**src/rtl/mips_pkg.sv**
```systemverilog
// Shared definitions for the MIPS front end: fetch FSM encoding and fixed
// instruction/address constants.
package mips_pkg;

    typedef logic [1:0] fetch_state_t;

    localparam fetch_state_t ST_IDLE  = 2'd0;
    localparam fetch_state_t ST_FETCH = 2'd1;
    localparam fetch_state_t ST_HOLD  = 2'd2;
    localparam fetch_state_t ST_DRAIN = 2'd3;

    localparam logic [31:0] NOP_INSTR        = 32'h0000_0000;
    localparam logic [31:0] RESET_PC_DEFAULT = 32'h0000_0000;

endpackage

```
**src/rtl/if_id_reg.sv**
```systemverilog
// IF/ID pipeline register. A bubble overrides a load and keeps the old PC+4.
module if_id_reg
    import mips_pkg::*;
(
    input  logic        clk,
    input  logic        rst_n,
    input  logic        load,
    input  logic        bubble,
    input  logic [31:0] instr_d,
    input  logic [31:0] pc_plus_4_d,
    output logic [31:0] instruction,
    output logic [31:0] pc_plus_4,
    output logic        valid
);

    always_ff @(posedge clk or negedge rst_n) begin
        if (!rst_n) begin
            instruction <= NOP_INSTR;
            pc_plus_4   <= 32'h0000_0000;
            valid       <= 1'b0;
        end else if (bubble) begin
            instruction <= NOP_INSTR;
            valid       <= 1'b0;
        end else if (load) begin
            instruction <= instr_d;
            pc_plus_4   <= pc_plus_4_d;
            valid       <= 1'b1;
        end
    end

endmodule

```
**src/rtl/instruction_fetch.sv**
```systemverilog
// MIPS fetch stage: PC, single-outstanding imem port, skid buffer for stalls
// and a pending-target register for redirects that arrive mid-request.
module instruction_fetch
    import mips_pkg::*;
#(
    parameter logic [31:0] RESET_PC = RESET_PC_DEFAULT
) (
    input  logic        Clk,
    input  logic        Rst_n,
    input  logic        Stall,
    input  logic        Branch_taken,
    input  logic [31:0] Branch_addr,
    input  logic        Jump,
    output logic        Imem_req,
    output logic [31:0] Imem_addr,
    input  logic [31:0] Imem_rdata,
    input  logic        Imem_ready,
    output logic [31:0] Instruction,
    output logic [31:0] PC_plus_4,
    output logic        IF_ID_Valid
);

    fetch_state_t state_q, state_d;
    logic [31:0]  pc_q, pc_d, pc_inc;
    logic [31:0]  skid_instr_q, skid_instr_d, skid_pc4_q, skid_pc4_d;
    logic [31:0]  pend_q, pend_d;
    logic         redirect;
    logic [31:0]  target;
    logic         ifid_load, ifid_bubble;
    logic [31:0]  ifid_instr, ifid_pc4;

    assign pc_inc    = pc_q + 32'd4;
    assign redirect  = (Jump | Branch_taken) & ~Stall;
    assign target    = Jump ? {PC_plus_4[31:28], Instruction[25:0], 2'b00} : Branch_addr;
    assign Imem_req  = (state_q == ST_FETCH) || (state_q == ST_DRAIN);
    assign Imem_addr = pc_q;

    always_comb begin
        state_d      = state_q;
        pc_d         = pc_q;
        skid_instr_d = skid_instr_q;
        skid_pc4_d   = skid_pc4_q;
        pend_d       = pend_q;
        ifid_load    = 1'b0;
        ifid_bubble  = 1'b0;
        ifid_instr   = Imem_rdata;
        ifid_pc4     = pc_inc;
        case (state_q)
            ST_IDLE: begin
                state_d = ST_FETCH;
                pc_d    = RESET_PC;
            end
            ST_FETCH: begin
                if (redirect) begin
                    ifid_bubble = 1'b1;
                    if (Imem_ready) begin
                        pc_d = target;
                    end else begin
                        pend_d  = target;
                        state_d = ST_DRAIN;
                    end
                end else if (Imem_ready) begin
                    pc_d = pc_inc;
                    // A word returned under stall is parked so it is not refetched.
                    if (Stall) begin
                        skid_instr_d = Imem_rdata;
                        skid_pc4_d   = pc_inc;
                        state_d      = ST_HOLD;
                    end else begin
                        ifid_load = 1'b1;
                    end
                end else if (!Stall) begin
                    ifid_bubble = 1'b1;
                end
            end
            ST_HOLD: begin
                if (!Stall) begin
                    state_d = ST_FETCH;
                    if (redirect) begin
                        pc_d        = target;
                        ifid_bubble = 1'b1;
                    end else begin
                        ifid_load  = 1'b1;
                        ifid_instr = skid_instr_q;
                        ifid_pc4   = skid_pc4_q;
                    end
                end
            end
            ST_DRAIN: begin
                // The old request must complete before the pending target is issued.
                ifid_bubble = ~Stall;
                if (Imem_ready) begin
                    pc_d    = pend_q;
                    state_d = ST_FETCH;
                end
            end
            default: state_d = ST_IDLE;
        endcase
    end

    always_ff @(posedge Clk or negedge Rst_n) begin
        if (!Rst_n) begin
            state_q      <= ST_IDLE;
            pc_q         <= RESET_PC;
            skid_instr_q <= 32'h0000_0000;
            skid_pc4_q   <= 32'h0000_0000;
            pend_q       <= 32'h0000_0000;
        end else begin
            state_q      <= state_d;
            pc_q         <= pc_d;
            skid_instr_q <= skid_instr_d;
            skid_pc4_q   <= skid_pc4_d;
            pend_q       <= pend_d;
        end
    end

    if_id_reg u_if_id_reg (
        .clk         (Clk),
        .rst_n       (Rst_n),
        .load        (ifid_load),
        .bubble      (ifid_bubble),
        .instr_d     (ifid_instr),
        .pc_plus_4_d (ifid_pc4),
        .instruction (Instruction),
        .pc_plus_4   (PC_plus_4),
        .valid       (IF_ID_Valid)
    );

endmodule

```
**config.mk**
```make
export PLATFORM = asap7
export DESIGN_NAME = instruction_fetch
export DESIGN_NICKNAME = d
export VERILOG_FILES = /design/src/rtl/mips_pkg.sv /design/src/rtl/if_id_reg.sv /design/src/rtl/instruction_fetch.sv
export SDC_FILE = /design/constraint.sdc
export NUM_CORES = 1
export LEC_CHECK = 0
export ABC_AREA = 1
export BUFFER_PORTS_ARGS = -buffer_cell BUFx2_ASAP7_75t_R
export CORE_MARGIN = 2
export CORE_UTILIZATION = 51
export CORNER = TC
export CTS_CLUSTER_SIZE = 12
export DETAILED_ROUTE_END_ITERATION = 10
export PLACE_DENSITY = 0.85
export SYNTH_ARGS = -nofsm -noshare
export SYNTH_HDL_FRONTEND = slang
export SYNTH_SLANG_ARGS = --single-unit
```
**constraint.sdc**
```tcl
# times in ps, capacitances in fF
create_clock -name Clk -period 290 [get_ports Clk]
set_input_delay 58 -clock Clk [delete_from_list [all_inputs] [get_ports Clk]]
set_output_delay 58 -clock Clk [all_outputs]
set_load 1 [all_outputs]
```
Yosys cells after proc, flatten, opt, wreduce, memory -nomap -nowiden. Cells that the tools add are included.

Register bits: 195. Input port bits: 70.

Add/sub/neg operators: 1. Eq/ne operators: 10. Mux-type cells: 36. Bitwise logic cells: 6. Reductions and logical operators: 8.

Operators with widths (count): $mux W32 (15); $pmux W32 S4 (1); $add A32 B3 Y32 const B (1); $mux W2 (6); $mux W1 (11); $ne A3 B3 Y1 const B (3); $ne A2 B2 Y1 const B (4); $pmux W2 S4 (1); $reduce_and A4 Y1 (2); $reduce_and A5 Y1 (1); $eq A2 B2 Y1 const B (2); $not A1 Y1 (4); $pmux W1 S3 (1); $reduce_and A3 Y1 (1); $eq A2 B1 Y1 const B (1); $logic_not A2 Y1 (1); $pmux W1 S2 (1); $reduce_and A2 Y1 (1); $reduce_bool A2 Y1 (1); $and A1 B1 Y1 (1); $logic_or A1 B1 Y1 (1); $or A1 B1 Y1 (1).

Depth between registers and ports, before layout. Gate-level depths: netlist of the first run.

Word-level depth: 7. Gate-level depth with buffers: 9.

Modules after synthesis. From an unflattened synthesis of the first run, not the netlist that was laid out.

Cell total of the unflattened synthesis: 1329. Area total of the unflattened synthesis: 193.637 sq um.

By module, submodules not included: instruction_fetch (instances 1, cells each 977, area each 128.683 sq um, seq. area each 49.280 sq um); if_id_reg (instances 1, cells each 352, area each 64.954 sq um, seq. area each 24.640 sq um).

Worst setup path before layout of the first run. OpenSTA, ideal clock, no wires.

Kind: register to register. Start: register state_q[1]. End: register pc_q[2] (netlist: Imem_addr[2]). Library setup time: 28.6 ps. Arrival time: 263.2 ps. Required time: 261.4 ps. Path slack: -1.8 ps. Stages on the path, launching flop included: 9. Path buffers: 2. Period minus slack after synthesis: 291.8 ps. Path through: DFFASRHQNx1 -> NOR2x1 -> INVx1 -> AO21x1 -> NAND2x1 -> BUFx2 -> BUFx3 -> AOI211x1 -> AOI22x1.

Cells in the longest elaborated chain, start to end: 3. Elaborated cells on any way between the ends: 10.

RTL lines: from (decl) (RTL line instruction_fetch.sv:23) `fetch_state_t state_q, state_d;`; from (signal assigned) (RTL line instruction_fetch.sv:109) `state_q <= state_d;`; $eq A2 B2 Y1 or $eq A2 B1 Y1 (tied branches) (RTL line instruction_fetch.sv:48) `case (state_q)`; $ne A2 B2 Y1 (no source line); $reduce_and A4 Y1 (no source line); to (signal assigned) (RTL line instruction_fetch.sv:110) `pc_q <= pc_d;`; to (decl) (RTL line instruction_fetch.sv:24) `logic [31:0] pc_q, pc_d, pc_inc;`.

Parallel ways exist; a longest one is shown, timed or not. A chain may end at the register's enable or synchronous reset.

Final worst setup path of the first run.
Start: register state_q[0]. End: register skid_pc4_q[31].

Cells in the longest elaborated chain, start to end: 2.

RTL lines: $eq A2 B1 Y1 (RTL line instruction_fetch.sv:48); $reduce_and A4 Y1 (no source line); to (signal assigned) (RTL line instruction_fetch.sv:112) `skid_pc4_q <= skid_pc4_d;`; to (decl) (RTL line instruction_fetch.sv:25) `logic [31:0] skid_instr_q, skid_instr_d, skid_pc4_q, skid_pc4_d;`.

No other way between the ends.

==> impl_metrics.toml, run 1 <==
[sta]
worst_pin_slew_ps = 122
fin_tns_setup_ps = -0.722
setup_slack_ps = -0.722
timing.hold.ws_ps = 6.78
skew_ps = 7.45
setup_viol = 1
fin_crit_sh = 1.00
min_period_ps = 291
final_hold_viol_count = 0
maxSlewHeadroom = 0.618
max_freq_mhz = 3440
rsz0062_at_grt = "yes"
slew_viol_final = 0

[clock_network]
cts_root_buf = "BUFx4"
clk_latency_ps = 89
cts_buffers = 17
cts_tree = "built"
clock-sinks = 195
cts.clk_slew.worst_paths_ps = 21
clock_path_buffers = 2
htree_levels = 4

[route]
avgViaCountPerCell = 6.94
drc = 0
wl_per_cell_um = 2.20
drt_iter0_markers = 310
dr_wl_m4_um = 571
wl_um = 3930
drtAntennaViolNets = 0
firstDrtPassIters = 4
vias = 12400
dr_wl_m3_um = 1900
m2_length_um = 1340

[worst_setup_path]
required_ps = 354
crit_fanout = 40
crit_type = "reg2reg"
arrival_ps = 355
critPathLaunchType = "flip-flop"
end_kind = "flip-flop"

[global_routing]
grt_start_max_net_pins = 57
grt_pass1_wl_um = 5950
overflow = 0
gr-usage-all-layers = 0.0954
grt_pass1_vias = 11100

[logic_synthesis]
synthCells = 1209
synthesis.area_um2 = 164
yosysSeqAreaShare = 0.450
ys.warnings.count = 1
avgSynthCellArea_um2 = 0.136
synth-seq-cells = 195
yosysUniqueCellTypes = 32

[floorplan]
core_area_um2 = 314
die_w_um = 21.9
num_io_pins = 168
die_height_um = 21.9
std_cell_rows = 65
start_util = 0.523
fp.dieArea_um2 = 481

[layout]
area.growth.synth_to_final_pct = 23.1
antenna_cells = 0
fillCellCount = 1521
layout_commonest_cell = "BUFx2"
final_cell_area_um2 = 202
layout.nets = 1713
final_cell_mix = "200 x BUFx2, 195 x DFFASRHQNx1, 195 x TIEHIx1, 187 x NOR2x1, 180 x AO21x1"
final_util = 0.644
drive_above_1_share = 0.269

[pwr]
seq_power_share = 0.362
p_total_uw = 4090
vdd_ir_drop_max_mv = 7.92
internal-power_uw = 2430
netSwitchingPower_uw = 1660
combinationalPowerShare = 0.485
clock_power_share = 0.153
switching_share = 0.405
power.density_nw_per_um2 = 20200
power_leakage_uw = 0.137

[job]
maxCapViolations = 0

[placement]
dp_hpwl_um = 2900
post_dp_cell_area_um2 = 191
gp_congestion = 0.611
io_buffers = 167

[min_path]
hp-class = "in2reg"

[outcome]
failed_checks = "negative setup slack"
status = "finished, violations left"
metrics by stage:
step / setup slack, ps / cells
finish: -0.722 / 1786
global route: -1.84 / 1786
CTS: 0.748 / 1767
global placement: 8.38 / 1700
floorplan: 2.19 / 1403
detailed placement: 4.92 / 1700
flip-flops by register name, indices dropped and copies added (netlist names):
signal,count
Imem_addr,32
pend_q,32
skid_instr_q,32
skid_pc4_q,32
u_if_id_reg.instruction,32
u_if_id_reg.pc_plus_4,32
state_q,2
u_if_id_reg.valid,1
path summary, 6_finish.rpt:
kind / slack [ps] / start / cells after the start / end
worst max-delay path: -0.7 / state_q[0] / 7 / skid_pc4_q[31]
worst min-delay path: 7 / Imem_rdata[11] / 3 / skid_instr_q[11]
worst max register to register: -0.7 / state_q[0] / 7 / skid_pc4_q[31]
worst min register to register: 56 / skid_pc4_q[31] / 1 / skid_pc4_q[31]
max in group asynchronous: 220 / Rst_n / 3 / state_q[1]
min in group asynchronous: 11 / Rst_n / 3 / skid_instr_q[27]
worst max-delay path, cell delays in order (launching register included):
cell	delay (ps)
DFFASRHQNx1	81
INVx4	22
NAND2x2	16
NOR2x2	21
AND2x2	31
BUFx10	32
OAI21x1	25
OAI21x1	12
kinds of logic (layout without fill, tap and decap cells):
family / Yosys count / after routing / share of synthesized area
AND/OR/NAND/NOR: 388 / 388 / 0.215
AO/OA/AOI/OAI: 372 / 372 / 0.240
buffers and inverters: 239 / 492 / 0.0808
flip-flops: 195 / 195 / 0.450
XOR/XNOR: 14 / 14 / 0.0137
other: 1 / 195 / 0.000266
synthesized netlist by cell type:
master,number,area [um^2]
DFFASRHQNx1,195,73.9
NOR2x1,189,16.5
AO21x1,180,15.7
INVx1,160,7.00
NAND2x1,111,9.71
AOI21x1,77,8.98
AND2x2,59,5.16
BUFx2,54,3.94
OAI21x1,39,4.55
AO32x1,32,3.73
OA22x2,18,2.62
BUFx3,14,1.22
XOR2x2,13,2.08
NAND3x1,10,1.60
AO221x1,8,1.17
AND3x1,7,0.612
OAI22x1,7,1.02
BUFx6f,5,0.729
INVx2,5,0.292
OA21x2,5,0.510
NOR2x2,4,0.583
NOR3x1,4,0.642
AO31x2,2,0.467
AOI211x1,2,0.350
AOI22x1,2,0.292
AND4x1,1,0.102
INVx4,1,0.0875
NAND2x2,1,0.146
OR2x2,1,0.0875
OR3x1,1,0.0875
TIEHIx1,1,0.0437
XNOR2x2,1,0.160
power groups by stage:
stage | Clock (uW) | Sequential, uW | Combinational (uW)
6_report | 624 | 1480 | 1990
3_3_place_gp | 0 | 1500 | 1860
3_5_place_dp | 0 | 1510 | 1880
5_1_grt | 650 | 1500 | 2090
2_1_floorplan | 0 | 1470 | 1430
4_1_cts | 625 | 1480 | 1910
repair_timing:
item	4_1_cts	5_1_grt
resized for setup	0	20
hold buffers	34	0
endpoints found under the hold margin	57	0
endpoints found under the setup margin	1	91
pin swaps	0	8
cloned	0	3
setup buffers	1	16
layer usage:
| metal | GRT usage | vias to the layer above | part of all wire |
|---|---|---|---|
| M7 | 0 | - | 0 |
| M6 | 0 | 0 | 0 |
| M5 | 0.0211 | 0 | 0.029 |
| M4 | 0.0445 | 109 | 0.15 |
| M3 | 0.188 | 923 | 0.49 |
| M2 | 0.213 | 6785 | 0.34 |
| M1 | - | 4578 | - |
area by class of cell:
| cell class | instances | area (um^2) | share of cell area |
|---|---|---|---|
| Clock buffer | 18 | 3.44 | 0.0170 |
| Clock inverter | 14 | 2.93 | 0.0145 |
| Inverter | 166 | 7.45 | 0.0369 |
| Multi-Input combinational cell | 774 | 77.2 | 0.382 |
| Sequential cell | 195 | 73.9 | 0.366 |
| Tap cell | 130 | 3.79 | 0.0188 |
| Tie cell | 195 | 8.53 | 0.0422 |
| Timing Repair Buffer | 294 | 24.8 | 0.123 |
No activity file was read; power rests on OpenSTA's default activity.
==> run 2: changes to the inputs <==
--- a/config.mk
+++ b/config.mk
@@ -12,7 +12,7 @@
 export CORNER = TC
 export CTS_CLUSTER_SIZE = 12
 export DETAILED_ROUTE_END_ITERATION = 10
-export PLACE_DENSITY = 0.85
+export PLACE_DENSITY = 0.82
 export SYNTH_ARGS = -nofsm -noshare
 export SYNTH_HDL_FRONTEND = slang
 export SYNTH_SLANG_ARGS = --single-unit
==> constraint.sdc (replaced) <==
# times in ps, capacitances in fF
create_clock -name Clk -period 333 [get_ports Clk]
set_input_delay 66.6 -clock Clk [delete_from_list [all_inputs] [get_ports Clk]]
set_output_delay 66.6 -clock Clk [all_outputs]
set_load 1 [all_outputs]
==> run 2 against run 1 <==
Net effect: the flow now finishes without violations; fmax fell by 8.3%; hold slack improved by 4.9 ps; global-route usage is essentially flat; routed wire length is 2.1% lower; combinational power shrank 22%; total power decreased by 16%; worst setup slack better by 17 ps; first-iteration DRC count increased by 41%; cell count is 3.1% lower; register-to-register slack improved by 17 ps; die area is the same; sequential cell count unchanged; largest cell class unchanged; largest power group unchanged.
==> impl_metrics.toml, run 2 (synthesis gave the netlist of run 1 again) <==
[floorplan]
fp.dieArea_um2 = 481
start_util = 0.523
num_io_pins = 168
std_cell_rows = 65
die_height_um = 21.9
die_w_um = 21.9
core_area_um2 = 314

[clock_network]
cts_tree = "built"
cts_buffers = 17
htree_levels = 4
cts.clk_slew.worst_paths_ps = 21
cts_root_buf = "BUFx4"
clk_latency_ps = 89
clock_path_buffers = 2
clock-sinks = 195
ctsResizeCount = 0

[route]
drtAntennaViolNets = 0
firstDrtPassIters = 4
m2_length_um = 1340
drt_iter0_markers = 438
vias = 12100
drc = 0
dr_wl_m4_um = 541
avgViaCountPerCell = 6.99
dr_wl_m3_um = 1860
wl_per_cell_um = 2.22
wl_um = 3840

[placement]
dp_hpwl_um = 2930
gp_congestion = 0.589
io_buffers = 167

[global_routing]
grt_pass1_vias = 11100
grt_pass1_wl_um = 5990
gr-usage-all-layers = 0.0953
m3_usage = 0.186
busiest_layer = "M2"
grtUsagem2 = 0.219
overflow = 0
use_m4 = 0.0409
grt_start_max_net_pins = 65

[min_path]
hp-class = "in2async"

[worst_setup_path]
critPathLaunchType = "flip-flop"
required_ps = 402
crit_family = "simple AND/OR/NAND/NOR gates"
end_kind = "flip-flop"
arrival_ps = 386
crit_path_max_incr_delay_ps = 76
crit_buf_inv = 2
crit_type = "reg2reg"
slowest_stage = "DFFASRHQNx1"
crit_fanout = 64
path_cells = "INVx4 > NAND2x2 > NOR2x2 > AND2x2 > BUFx24 > NOR2x1 > AO21x1"

[layout]
area.growth.synth_to_final_pct = 19.5
antenna_cells = 0
fillCellCount = 1633
drive_above_1_share = 0.238
final_cell_mix = "200 x BUFx2, 195 x DFFASRHQNx1, 195 x TIEHIx1, 189 x NOR2x1, 180 x AO21x1"
layout.nets = 1657
layout_commonest_cell = "BUFx2"

[sta]
max_freq_mhz = 3150
min_period_ps = 317
timing.hold.ws_ps = 11.6
skew_ps = 7.60
fin_tns_setup_ps = 0
worst_pin_slew_ps = 212
rsz0062_at_grt = "no"
fin_crit_sh = 0.952
final_hold_viol_count = 0
slew_viol_final = 0
setup_viol = 0
maxSlewHeadroom = 0.337

[pwr]
seq_power_share = 0.385
internal-power_uw = 2020
clock_power_share = 0.161
vdd_ir_drop_max_mv = 6.02
power_leakage_uw = 0.128
power.density_nw_per_um2 = 17400
netSwitchingPower_uw = 1400
switching_share = 0.410
combinationalPowerShare = 0.454

[outcome]
status = "finished clean"

[job]
maxCapViolations = 0
-- run 2: cell count changes in the layout (fill, tap and decap cells not counted), sizes merged --
cell     delta
CKINVDC     -1
INV         +1
BUF        -56
-- run 2: final cells by class --
type	instances	area (um^2)	share of cell area
multi-input combinational	774	77.0	0.392
sequential	195	73.9	0.377
timing repair buffer	238	19.3	0.0986
tie	195	8.53	0.0435
inverter	166	7.39	0.0377
tap	130	3.79	0.0193
clock buffer	18	3.57	0.0182
clock inverter	14	2.67	0.0136
-- run 2: final timing paths --
check                               start                           to  slack, ps  depth (start not counted)
max in group asynchronous           Rst_n    u_if_id_reg.pc_plus_4[31]        199                          4
max reg2reg                    state_q[0]             skid_instr_q[20]         16                          7
min reg2reg                skid_pc4_q[31]               skid_pc4_q[31]         63                          1
min in group Clk           Imem_rdata[16]             skid_instr_q[16]         16                          3
max                            state_q[0]             skid_instr_q[20]         16                          7
min                                 Rst_n  u_if_id_reg.instruction[30]         12                          3
-- run 2: power by group through the flow --
stage | logic (uW) | registers (uW) | clock network (uW)
after CTS | 1560 | 1310 | 552
final | 1550 | 1320 | 552
after global placement | 1530 | 1320 | 0
after detailed placement | 1550 | 1330 | 0
after floorplan | 1250 | 1280 | 0
after global routing | 1640 | 1330 | 573
-- run 2: what timing repair did --
item,4_1_cts,5_1_grt
hold endpoints to repair,35,2
setup buffers,0,0
hold buffers,33,1
-- run 2: layer usage --
metal  part of all wire  vias to the layer above
M1                    -                     4466
M2                 0.35                     6652
M3                 0.48                      884
M4                 0.14                       99
M5                0.027                        0
M6                    0                        0
M7                    0                        -
-- run 2: stage by stage --
| step | power (uW) | cells | cell area, um^2 | setup WS (ps) | utilization |
|---|---|---|---|---|---|
| 2_1_floorplan | 2530 | 1403 | 173 | 36.6 | - |
| 3_3_place_gp | 2860 | 1664 | 187 | 29.9 | 0.598 |
| 3_5_place_dp | 2880 | 1664 | 187 | 22.7 | 0.598 |
| 4_1_cts | 3430 | 1729 | 196 | 27.5 | 0.625 |
| 5_1_grt | 3550 | 1730 | 196 | 6.15 | 0.625 |
| 6_report | 3420 | 1730 | 196 | 15.8 | 0.625 |
-- run 2: worst reg2reg max path, stage by stage, from the launching register on --
cell and delay [ps]:
DFFASRHQNx1 76, INVx4 17, NAND2x2 28, NOR2x2 30, AND2x2 35, BUFx24 32
NOR2x1 61, AO21x1 21
